### config.mk
export PLATFORM = ihp-sg13g2
export DESIGN_NAME = wb_pipe_regs
export DESIGN_NICKNAME = d
export VERILOG_FILES = /design/src/rtl/wb_pipe_regs.sv
export SDC_FILE = /design/constraint.sdc
export NUM_CORES = 1
export LEC_CHECK = 0
export ABC_AREA = 0
export BUFFER_PORTS_ARGS = -buffer_cell sg13g2_buf_2
export CAP_MARGIN = 5
export CELL_PAD_IN_SITES_DETAIL_PLACEMENT = 1
export CELL_PAD_IN_SITES_GLOBAL_PLACEMENT = 1
export CORE_UTILIZATION = 33
export CTS_BUF_LIST = sg13g2_buf_8
export DETAILED_ROUTE_END_ITERATION = 10
export MAX_ROUTING_LAYER = Metal4
export PLACE_DENSITY = 0.77
export SYNTH_ARGS = -nofsm -noshare
export SYNTH_HDL_FRONTEND = slang
export SYNTH_SLANG_ARGS = --single-unit
### constraint.sdc
create_clock -name clk -period 0.8 [get_ports clk]
set_input_delay 0.04 -clock clk [delete_from_list [all_inputs] [get_ports clk]]
set_output_delay 0.04 -clock clk [all_outputs]
set_load 0.02 [all_outputs]
### src/rtl/wb_pipe_regs.sv
// EX/MEM and MEM/WB pipeline registers with register-file write port and load-use hazard detection.
// Optional load-use stall statistics counter enabled by defining WB_PIPE_STALL_STATS_EN.
module wb_pipe_regs #(
    parameter int DATA_W = 16,
    parameter int REG_W  = 4
) (
    input  logic              clk,
    input  logic              rst,
    input  logic              ex_valid,
    input  logic [REG_W-1:0]  ex_wr,
    input  logic              ex_wb,
    input  logic              ex_memrd,
    input  logic [DATA_W-1:0] ex_result,
    input  logic [DATA_W-1:0] mem_rdata,
    input  logic              mem_stall,
    input  logic              flush,
    input  logic [REG_W-1:0]  id_r1,
    input  logic [REG_W-1:0]  id_r2,
    output logic [REG_W-1:0]  EX_MEM_wr,
    output logic              EX_MEM_wb,
    output logic [DATA_W-1:0] EX_MEM_result,
    output logic [REG_W-1:0]  MEM_WB_wr,
    output logic              MEM_WB_wb,
    output logic [DATA_W-1:0] MEM_WB_data,
    output logic              rf_we,
    output logic [REG_W-1:0]  rf_wa,
    output logic [DATA_W-1:0] rf_wd,
    output logic              load_use_stall,
    output logic [15:0]       stall_count
);

    logic EX_MEM_memrd;

    // NOTE: all pipeline state uses non-blocking assignments so every stage samples pre-edge values.
    always_ff @(posedge clk) begin
        if (rst) begin
            EX_MEM_wr     <= '0;
            EX_MEM_wb     <= 1'b0;
            EX_MEM_memrd  <= 1'b0;
            EX_MEM_result <= '0;
        end else if (!mem_stall) begin
            if (flush || !ex_valid) begin
                EX_MEM_wr     <= '0;
                EX_MEM_wb     <= 1'b0;
                EX_MEM_memrd  <= 1'b0;
                EX_MEM_result <= '0;
            end else begin
                EX_MEM_wr     <= ex_wr;
                EX_MEM_wb     <= ex_wb && (ex_wr != '0);  // r0 is hardwired zero
                EX_MEM_memrd  <= ex_memrd;
                EX_MEM_result <= ex_result;
            end
        end
    end

    always_ff @(posedge clk) begin
        if (rst) begin
            MEM_WB_wr   <= '0;
            MEM_WB_wb   <= 1'b0;
            MEM_WB_data <= '0;
        end else if (!mem_stall) begin
            MEM_WB_wr   <= EX_MEM_wr;
            MEM_WB_wb   <= EX_MEM_wb;
            MEM_WB_data <= EX_MEM_memrd ? mem_rdata : EX_MEM_result;
        end
    end

    // A held MEM/WB entry must write only once, on the cycle the memory releases.
    assign rf_we = MEM_WB_wb && !mem_stall;
    assign rf_wa = MEM_WB_wr;
    assign rf_wd = MEM_WB_data;

    assign load_use_stall = EX_MEM_memrd && EX_MEM_wb && (EX_MEM_wr != '0) &&
                            ((EX_MEM_wr == id_r1) || (EX_MEM_wr == id_r2));

`ifdef WB_PIPE_STALL_STATS_EN
    always_ff @(posedge clk) begin
        if (rst) begin
            stall_count <= '0;
        end else if (load_use_stall && !mem_stall && (stall_count != 16'hFFFF)) begin
            stall_count <= stall_count + 16'd1;
        end
    end
`else
    assign stall_count = 16'h0000;
`endif

endmodule

* Word level (Yosys, flattened, before mapping) *
Index checks and enable logic that the tools add are counted.

word-level totals
  memory bits (read-only) = 0
  bits in writable memories = 0
  memories = 0
  bits in latches = 0
  flip-flop bits (word level) = 43

cells by class
  order comparisons = 0
  equal/unequal tests = 2
  reductions and logical operators = 11
  bitwise operators = 0
  multipliers = 0
  divide/modulo/power cells = 0
  shift operators = 0
  mux-type cells = 5
  add/sub/neg operators = 0

operators with widths
  cell                 number
  $mux W16             2
  $eq A4 B4 Y1         2
  $reduce_bool A4 Y1   2
  $logic_and A1 B1 Y1  5
  $mux W4              1
  $logic_not A1 Y1     2
  $logic_or A1 B1 Y1   2
  $mux W1              2

* Logic depth before layout (Yosys ltp) *
Gate-level depths: netlist of run 1.

  depth in word-level cells = 3
  depth in mapped cells = 5

* Least setup slack after synthesis of run 1 *
OpenSTA, ideal clock, no wires.

  kind = register to output
  start point = reg EX_MEM_wr[0]
  end point = out load_use_stall
  path slack = 0.062 ns
  stages on the path, launching flop included = 4
  required time = 0.760 ns
  path buffers = 0
  arrival = 0.698 ns
  path through = dfrbpq_1 > xnor2_1 > nand4_1 > a21oi_1

on the way
  longest elaborated chain between the ends = 3
  elaborated cells between the ends (all ways) = 6
  classes of those cells = eq/ne (2); reduce/logical (4)

RTL lines
  item                                                       line    text
  start, declared                                            19      output logic [REG_W-1:0] EX_MEM_wr,
  start signal, assigned                                     48      EX_MEM_wr <= ex_wr;
  $eq A4 B4 Y1 or $reduce_bool A4 Y1 (tied branches)         74, 73
  $logic_or A1 B1 Y1 or $logic_and A1 B1 Y1 (tied branches)  74, 73
  $logic_and A1 B1 Y1 *                                      73      assign load_use_stall = EX_MEM_memrd && EX_MEM_wb && (EX_MEM_wr != '0) &&
  end, declared                                              28      output logic load_use_stall,

Every way passes the cells marked *; elsewhere a longest branch is shown, timed or not.

* Worst setup path in the final report of run 1 *
  start point = reg EX_MEM_wr[2]
  end point = out load_use_stall

Same word-level chain as after synthesis.

==> impl_metrics.tcl, run 1 <==
set metrics [dict create \
    setup_slack_ns -0.0873 \
    htreeDepth 3 \
    leakage_nw 434 \
    final-setup-viol-count 1 \
    endpoint_kind "output port" \
    metal2_usage_pct 18.7 \
    die_width_microns 150 \
    gp_congestion 0.658 \
    num_antenna_cells 0 \
    drive_gt1_share_pct 39.4 \
    synth_compound_area_share_pct 11.0 \
    wl_metal3_microns 4770 \
    layout.nets 479 \
    syn_area_sq_um 4370 \
    num-fill-cells 964 \
    yosysSeqAreaShare_pct 48.2 \
    wl_per_cell_microns 26.7 \
    syn_inst 261 \
    gr-total-overflow 0 \
    avgSynthCellArea_sq_um 16.7 \
    drv_fanout 0 \
    grt_start_max_net_pins 9 \
    drt-vias-per-instance 4.84 \
    finalHoldViolations 0 \
    fin_util_pct 45.2 \
    cts_buffers 9 \
    antenna_found_initial 0 \
    slew_violations 0 \
    fmax_mhz 1130 \
    drt_wl_total_microns 11500 \
    areaGrowthSynthToFinish_pct 34.6 \
    drtPass1Iterations 4 \
    route.vias.total 2088 \
    violations "negative setup slack" \
    io_pins 131 \
    tritoncts "done" \
    drc 0 \
    die_area_sq_um 22500 \
    criticalPathCategory "flip-flop to output port" \
    ys.warnings.count 1 \
    synth_comb_area_leader "simple AND/OR/NAND/NOR gates" \
    peakVddDrop_mv 6.10 \
    synthSimpleGateAreaFrac_pct 17.8 \
    hpwlAfterDp_microns 9680 \
    synthMuxAreaShare_pct 6.98 \
    cts.sinks 43 \
    grt_pass1_wl_microns 17200 \
    ys_types 22 \
    fin_crit_ns 0.887 \
    worstPathArrival_ns 0.85 \
    root_buffer "buf_8" \
    max-cap-violations 0 \
    synth_xor_xnor_area_share_pct 2.66 \
    num_rows 30 \
    required_ns 0.76 \
    routed-wl-metal4_microns 102 \
    drtIter0Drc 94 \
    io_buffers 114 \
    worst_pin_slew_ns 0.193 \
    grt_pass1_vias 2394 \
    min_path_type "primary input to flip-flop" \
    status "complete, but fails checks" \
    p_per_area_nw_per_um2 832 \
    metal3_usage_pct 10.3 \
    clock_skew_ns 0.00358 \
    fp.coreArea_sq_um 13000 \
    gr-usage-metal4_pct 0 \
    ctsLongestPathBuffers 2 \
    busiest_layer "Metal2" \
    critPathLaunchType "flip-flop" \
    track_usage_pct 9.71 \
    clkLatencyLatePin_ns 0.17 \
    ys_seq_elements 43 \
    initial_core_util_pct 33.6 \
    path_max_fanout 4 \
    slew_headroom_pct 92.3 \
    fin_crit_sh_pct 111 \
    p_total_mw 4.89 \
    tapCellCount 0 \
    ant_nets 0 \
    setup_tns_ns -0.0873 \
    chipHeight_microns 150 \
    clkTransAtPathRegs_ns 0.03 \
    routedLengthmetal2_microns 6630 \
    rsz0062_at_grt "yes" \
]
## registers in the layout (all words and copies together) (netlist names)
signal         count
MEM_WB_wb          1
EX_MEM_memrd       1
MEM_WB_wr          4
MEM_WB_data       16
EX_MEM_result     16
EX_MEM_wb          1
EX_MEM_wr          4
## layout make-up
class                           instances  area, sq um  share of cell area [%]
Inverter                                1         7.26                   0.123
Tie cell                               59          428                    7.28
Clock inverter                          5         27.2                   0.463
Sequential cell                        43         2120                    36.0
Clock buffer                            9          212                    3.61
Timing Repair Buffer                  153         1410                    24.0
Multi-Input combinational cell        161         1680                    28.5
## worst paths after layout
kind	from	cells past startpoint	endpoint	slack (ns)
max	EX_MEM_wr[2]	4	load_use_stall	-0.09
min	rst	2	MEM_WB_wr[3]	0.07
max reg2reg	EX_MEM_memrd	4	MEM_WB_data[1]	0.05
min reg2reg	MEM_WB_wr[2]	2	MEM_WB_wr[2]	0.31
## critical path, cell delays in order (launching register included)
cell and delay, ns:
dfrbpq_2 0.20, xnor2_1 0.11, nand4_1 0.14, a21oi_1 0.10
buf_2 0.12
## placed cells by master (no fill, tap or decap)
| master | count |
|---|---|
| a21oi_1 | 15 |
| a21oi_2 | 8 |
| a22oi_1 | 21 |
| buf_1 | 23 |
| buf_2 | 125 |
| buf_4 | 1 |
| buf_8 | 13 |
| dfrbpq_1 | 38 |
| dfrbpq_2 | 5 |
| inv_1 | 5 |
| inv_2 | 1 |
| mux2_1 | 8 |
| mux2_2 | 8 |
| nand2_1 | 35 |
| nand2_2 | 8 |
| nand3_1 | 1 |
| nand4_1 | 3 |
| nor2_1 | 21 |
| nor2b_1 | 22 |
| nor2b_2 | 1 |
| or4_1 | 2 |
| tiehi | 43 |
| tielo | 16 |
| xnor2_1 | 8 |
## power breakdown
part | switching, mW | internal [mW]
combinational | 0.261 | 0.211
clock | 0.584 | 0.845
sequential | 0.0219 | 2.97
total | 0.867 | 4.02
## Yosys cell counts (all sizes together)
cell	count	area, sq um
or4	2	29.0
nand3	1	9.07
inv	1	7.26
nor2	21	152
tiehi	1	7.26
nor2b	23	212
dfrbpq	43	2110
buf	54	562
a22oi	21	228
mux2	16	305
a21oi	23	252
nand4	3	32.7
xnor2	8	116
tielo	1	7.26
nand2	43	341
## kinds of logic (layout without fill, tap and decap cells)
| group | Yosys count | count (layout) |
|---|---|---|
| other cells | 2 | 59 |
| buf+inv | 55 | 168 |
| xor+xnor | 8 | 8 |
| mux | 16 | 16 |
| flops | 43 | 43 |
| simple gates | 93 | 93 |
| compound gates | 44 | 44 |
## repair_timing
item | CTS | global route
setup endpoints to repair | 3 | 11
resized for setup | 5 | 2
hold buffers | 0 | 0
setup buffers | 4 | 0
pin swaps | 3 | 4
## per-layer routing
metal,share of wire (%),vias to the layer above
Metal1,-,1144
Metal2,58,924
Metal3,41,20
Metal4,0.89,0
Metal5,0,-
## per-stage QoR
| step | instances | setup WS (ns) | hold WS (ns) | area, sq um |
|---|---|---|---|---|
| 4_1_cts | 431 | -0.107 | 0.0616 | 5870 |
| 3_3_place_gp | 411 | 0.0237 | 0.246 | 5580 |
| 3_5_place_dp | 413 | -0.0374 | 0.248 | 5590 |
| 5_1_grt | 431 | -0.137 | 0.0594 | 5880 |
| 6_report | 431 | -0.0873 | 0.0658 | 5880 |
| 2_1_floorplan | 318 | 0.0625 | 0.156 | 4780 |
Power figures use the tool's default switching activity.
==> inputs of run 2 (changes only) <==
--- a/config.mk
+++ b/config.mk
@@ -14,7 +14,8 @@
 export CTS_BUF_LIST = sg13g2_buf_8
 export DETAILED_ROUTE_END_ITERATION = 10
 export MAX_ROUTING_LAYER = Metal4
-export PLACE_DENSITY = 0.77
+export PLACE_DENSITY_LB_ADDON = 0.3
+export SKIP_CTS_REPAIR_TIMING = 1
 export SYNTH_ARGS = -nofsm -noshare
 export SYNTH_HDL_FRONTEND = slang
 export SYNTH_SLANG_ARGS = --single-unit
==> run 2 against run 1 <==
  * The run still ends with negative setup slack unresolved
  * Design area decreased by 0.12%
  * Final cell count decreased by 0.70%
  * Critical path depth unchanged
  * Clock power about the same
  * Worst hold slack got worse by 0.017 ns
  * First-iteration DRC count increased by 9.6%
  * Clock-buffer cell count unchanged
  * Total power decreased by 0.11%
  * Clock skew decreased by 0.0021 ns
  * Sequential cell count unchanged
  * Via count decreased by 2.1%
  * Critical path type unchanged
  * Critical endpoint unchanged
==> impl_metrics.tcl, run 2 (same netlist as run 1, synthesis figures left out) <==
set metrics [dict create \
    grt_start_max_net_pins 9 \
    p_switching_mw 0.863 \
    switching_share_pct 17.7 \
    antenna_found_initial 0 \
    io_pins 131 \
    ant_nets 0 \
    slew_headroom_pct 91.7 \
    drtIter0Drc 103 \
    gr-total-overflow 0 \
    routedLengthmetal2_microns 6380 \
    whs_path_depth 2 \
    critPathLaunchType "flip-flop" \
    routed-wl-metal4_microns 96 \
    num-fill-cells 941 \
    layout.nets 476 \
    fin_crit_sh_pct 113 \
    initial_core_util_pct 33.6 \
    die_width_microns 150 \
    pwr-share-comb_pct 9.5 \
    max-cap-violations 0 \
    ctsLongestPathBuffers 2 \
    cp_top_family "flip-flops" \
    path_buf_inv 1 \
    chipHeight_microns 150 \
    rsz0062_at_grt "yes" \
    drive_gt1_share_pct 38.3 \
    final_common_cell "buf_2" \
    p_per_area_nw_per_um2 832 \
    num_antenna_cells 0 \
    drc 0 \
    peakVddDrop_mv 9.83 \
    required_ns 0.76 \
    tritoncts "done" \
    grt_pass1_wl_microns 16400 \
    tapCellCount 0 \
    wl_metal3_microns 4630 \
    cp_slowest_stage_delay_ns 0.21 \
    endpoint_kind "output port" \
    io_buffers 114 \
    worst_pin_slew_ns 0.208 \
    path_max_fanout 5 \
    setup_slack_ns -0.103 \
    drtPass1Iterations 4 \
    worstPathCellList "xnor2_1 -> nand4_1 -> a21oi_1 -> buf_2" \
    criticalPathCategory "flip-flop to output port" \
    leakage_nw 438 \
    slew_violations 0 \
    crit_slowest_cell "dfrbpq_2" \
    hpwlAfterDp_microns 9100 \
    drv_fanout 0 \
    grt_pass1_vias 2297 \
    drt_wl_total_microns 11100 \
    htreeDepth 3 \
    clkTransAtPathRegs_ns 0.03 \
    gp_congestion 0.668 \
    worstPathArrival_ns 0.86 \
    root_buffer "buf_8" \
    p_total_mw 4.88 \
    dpl.cell_count 408 \
    route.vias.total 2044 \
    reg2reg_depth 4 \
    path_depth 4 \
    cts.sinks 43 \
    seqPwrFrac_pct 61.2 \
    fmax_mhz 1110 \
    wl_per_cell_microns 26.0 \
    final_cell_mix "117 x buf_2, 43 x tiehi, 39 x dfrbpq_1" \
    clock_skew_ns 0.00147 \
    status "complete, but fails checks" \
    p_int_mw 4.02 \
    areaGrowthSynthToFinish_pct 34.4 \
    fin_crit_ns 0.903 \
    clkLatencyLatePin_ns 0.17 \
    top_regs "EX_MEM_result x16, MEM_WB_data x16" \
    track_usage_pct 9.20 \
    num_rows 30 \
    drt-vias-per-instance 4.78 \
    min_path_type "primary input to flip-flop" \
    fp.coreArea_sq_um 13000 \
    finalHoldViolations 0 \
    die_area_sq_um 22500 \
    power_frac_clock_pct 29.4 \
    cts_buffers 9 \
    finalNonFillerCells 428 \
    final-setup-viol-count 1 \
    violations "negative setup slack" \
]
run 2: cell types whose count changed in the layout (fill, tap and decap cells not counted):
cell      change
dfrbpq_1      +1
buf_8         +1
buf_1         +2
buf_2         -8
buf_4         +2
dfrbpq_2      -1
run 2: final timing paths:
check | from | endpoint | slack, ns
worst max register to register | EX_MEM_memrd | MEM_WB_data[12] | 0.05
worst max-delay path | EX_MEM_wr[2] | load_use_stall | -0.10
worst min register to register | MEM_WB_wb | MEM_WB_wb | 0.31
worst min-delay path | rst | MEM_WB_wb | 0.05
run 2: stage by stage:
stage                     hold WS (ns)  TNS, ns  utilization [%]  instance area (sq um)  worst slack, ns
after floorplan                  0.156        0                -                   4780           0.0625
after global placement           0.233        0             42.9                   5580           0.0668
after detailed placement         0.234        0             42.9                   5580           0.0317
after CTS                       0.0464   -0.172             44.7                   5820           -0.172
after global routing            0.0520   -0.179             45.1                   5870           -0.178
final                           0.0486   -0.103             45.1                   5870           -0.103
run 2: routing by layer:
layer	share of wire (%)	global-route usage (%)
Metal5	0	-
Metal2	57	17.5
Metal3	42	9.88
Metal4	0.86	0
run 2: power groups by stage:
stage	combinational [mW]	clock (mW)	sequential, mW
CTS	0.458	1.47	2.99
floorplan	0.281	0	3.03
finish	0.462	1.43	2.99
global route	0.510	1.58	2.99
global placement	0.450	0	3.01
detailed placement	0.456	0	3.01
run 2: area by class of cell:
class	instances	area (sq um)	area share [%]
Multi-Input combinational cell	161	1680	28.6
Tie cell	59	428	7.29
Inverter	1	7.26	0.124
Clock buffer	9	212	3.62
Timing Repair Buffer	150	1400	23.9
Clock inverter	5	27.2	0.464
Sequential cell	43	2110	36.0
==> inputs of run 3 (changes only) <==
--- a/config.mk
+++ b/config.mk
@@ -10,6 +10,7 @@
 export CAP_MARGIN = 5
 export CELL_PAD_IN_SITES_DETAIL_PLACEMENT = 1
 export CELL_PAD_IN_SITES_GLOBAL_PLACEMENT = 1
+export CORE_ASPECT_RATIO = 1.2
 export CORE_UTILIZATION = 33
 export CTS_BUF_LIST = sg13g2_buf_8
 export DETAILED_ROUTE_END_ITERATION = 10
==> run 3 against run 2 <==
  * The flow still finishes with violations (negative setup slack)
  * Largest cell class unchanged
  * Global-route usage is 0.20 points higher
  * Worst setup slack better by 0.024 ns
  * Register-to-register slack better by 0.02 ns
  * Critical path depth is the same
  * Final cell count down 0.23%
  * Utilization increased by 1.2 points
  * Via count grew 1.9%
  * First-iteration DRC count is 16% lower
  * Sequential power barely moved
==> impl_metrics.tcl, run 3 (same netlist as run 1, synthesis figures left out) <==
set metrics [dict create \
    status "complete, but fails checks" \
    violations "negative setup slack" \
    num_rows 32 \
    ctsLongestPathBuffers 2 \
    setup_tns_ns -0.0797 \
    p_int_mw 4.02 \
    root_buffer "buf_8" \
    clkTransAtPathRegs_ns 0.03 \
    setup_slack_ns -0.0797 \
    fin_crit_ns 0.880 \
    grt_start_max_net_pins 9 \
    tapCellCount 0 \
    cts_buffers 9 \
    slew_headroom_pct 92.8 \
    leakage_nw 419 \
    post-place-ws_ns 0.0188 \
    wl_per_cell_microns 26.0 \
    path_max_fanout 5 \
    p_switching_mw 0.850 \
    final_cell_mix "124 x buf_2, 43 x tiehi, 38 x dfrbpq_1" \
    clkLatencyLatePin_ns 0.17 \
    gr-total-overflow 0 \
    cp_slowest_stage_delay_ns 0.21 \
    max-cap-violations 0 \
    fp.coreArea_sq_um 12700 \
    initial_core_util_pct 34.5 \
    design_area_sq_um 5860 \
    tritoncts "done" \
    final-setup-viol-count 1 \
    path_buf_inv 1 \
    htreeDepth 3 \
    rsz0062_at_grt "yes" \
    grt_pass1_vias 2403 \
    drtPass1Iterations 4 \
    num_antenna_cells 0 \
    drv_fanout 0 \
    peakVddDrop_mv 14.5 \
    worst_pin_slew_ns 0.181 \
    hpwlAfterDp_microns 9410 \
    dpl_cell_area_sq_um 5600 \
    fin_crit_sh_pct 110 \
    drt_wl_total_microns 11100 \
    track_usage_pct 9.39 \
    endpoint_kind "output port" \
    cts.sinks 43 \
    finalHoldViolations 0 \
    io_pins 131 \
    worstPathCellList "xnor2_1 -> nand4_1 -> a21oi_1 -> buf_2" \
    layout.nets 475 \
    areaGrowthSynthToFinish_pct 34.2 \
    min_path_type "primary input to flip-flop" \
    fin_util_pct 46.3 \
    critPathLaunchType "flip-flop" \
    crit_slowest_cell "dfrbpq_2" \
    ant_nets 0 \
    antenna_found_initial 0 \
    die_area_sq_um 22600 \
    switching_share_pct 17.4 \
    seqPwrFrac_pct 61.4 \
    cp_top_family "flip-flops" \
    p_per_area_nw_per_um2 831 \
    top_regs "EX_MEM_result x16, MEM_WB_data x16" \
    final_common_cell "buf_2" \
    io_buffers 114 \
    power_frac_clock_pct 29.1 \
    drt-vias-per-instance 4.88 \
    criticalPathCategory "flip-flop to output port" \
    worstPathArrival_ns 0.84 \
    required_ns 0.76 \
    grt_pass1_wl_microns 16600 \
    clock_skew_ns 0.00230 \
    die_width_microns 140 \
    drc 0 \
    slew_violations 0 \
    route.vias.total 2082 \
    pwr-share-comb_pct 9.5 \
    fmax_mhz 1140 \
    drtIter0Drc 87 \
    gp_congestion 0.643 \
    drive_gt1_share_pct 39.8 \
    chipHeight_microns 161 \
]
-- run 3: changes by cell type in the layout (fill, tap and decap cells not counted), sizes merged --
| cell | change |
|---|---|
| buf | -1 |
-- run 3: worst paths after layout --
check / from / slack (ns) / depth (start not counted) / endpoint
max: EX_MEM_wr[1] / -0.08 / 4 / load_use_stall
min: rst / 0.05 / 2 / MEM_WB_data[9]
max reg2reg: EX_MEM_memrd / 0.07 / 4 / MEM_WB_data[5]
min reg2reg: MEM_WB_data[3] / 0.31 / 2 / MEM_WB_data[3]
-- run 3: worst reg2reg max path, delay by kind of cell (launching register included) --
| family | cells | stage delay [ns] |
|---|---|---|
| compound gates | 1 | 0.07 |
| buf+inv | 1 | 0.10 |
| simple gates | 1 | 0.04 |
| mux | 1 | 0.18 |
| flops | 1 | 0.22 |
-- run 3: per-layer routing --
metal   GRT usage (%)  vias up  wire length [microns]
Metal5              -        -                      0
Metal4          0.490        0                    188
Metal3           10.2       12                   4860
Metal2           17.3      931                   6070
Metal1              -     1139                      -
-- run 3: final cells by class --
| cell class | instances | area (sq um) |
|---|---|---|
| fill | 912 | 6790 |
| sequential | 43 | 2120 |
| multi-input combinational | 161 | 1680 |
| timing repair buffer | 149 | 1400 |
| tie | 59 | 428 |
| clock buffer | 9 | 212 |
| clock inverter | 5 | 27.2 |
| inverter | 1 | 7.26 |
-- run 3: through the flow --
step                hold WS (ns)  cells  total power, mW
finish                    0.0511    427             4.87
global route              0.0432    427             5.03
CTS                       0.0444    425             4.89
detailed placement         0.233    411             3.47
global placement           0.230    411             3.46
floorplan                  0.156    318             3.31
-- run 3: power by group through the flow --
| stage | Sequential [mW] | Combinational, mW | Clock, mW |
|---|---|---|---|
| floorplan | 3.03 | 0.281 | 0 |
| global placement | 3.01 | 0.451 | 0 |
| detailed placement | 3.01 | 0.459 | 0 |
| CTS | 2.99 | 0.461 | 1.45 |
| global route | 2.99 | 0.511 | 1.53 |
| finish | 2.99 | 0.464 | 1.42 |
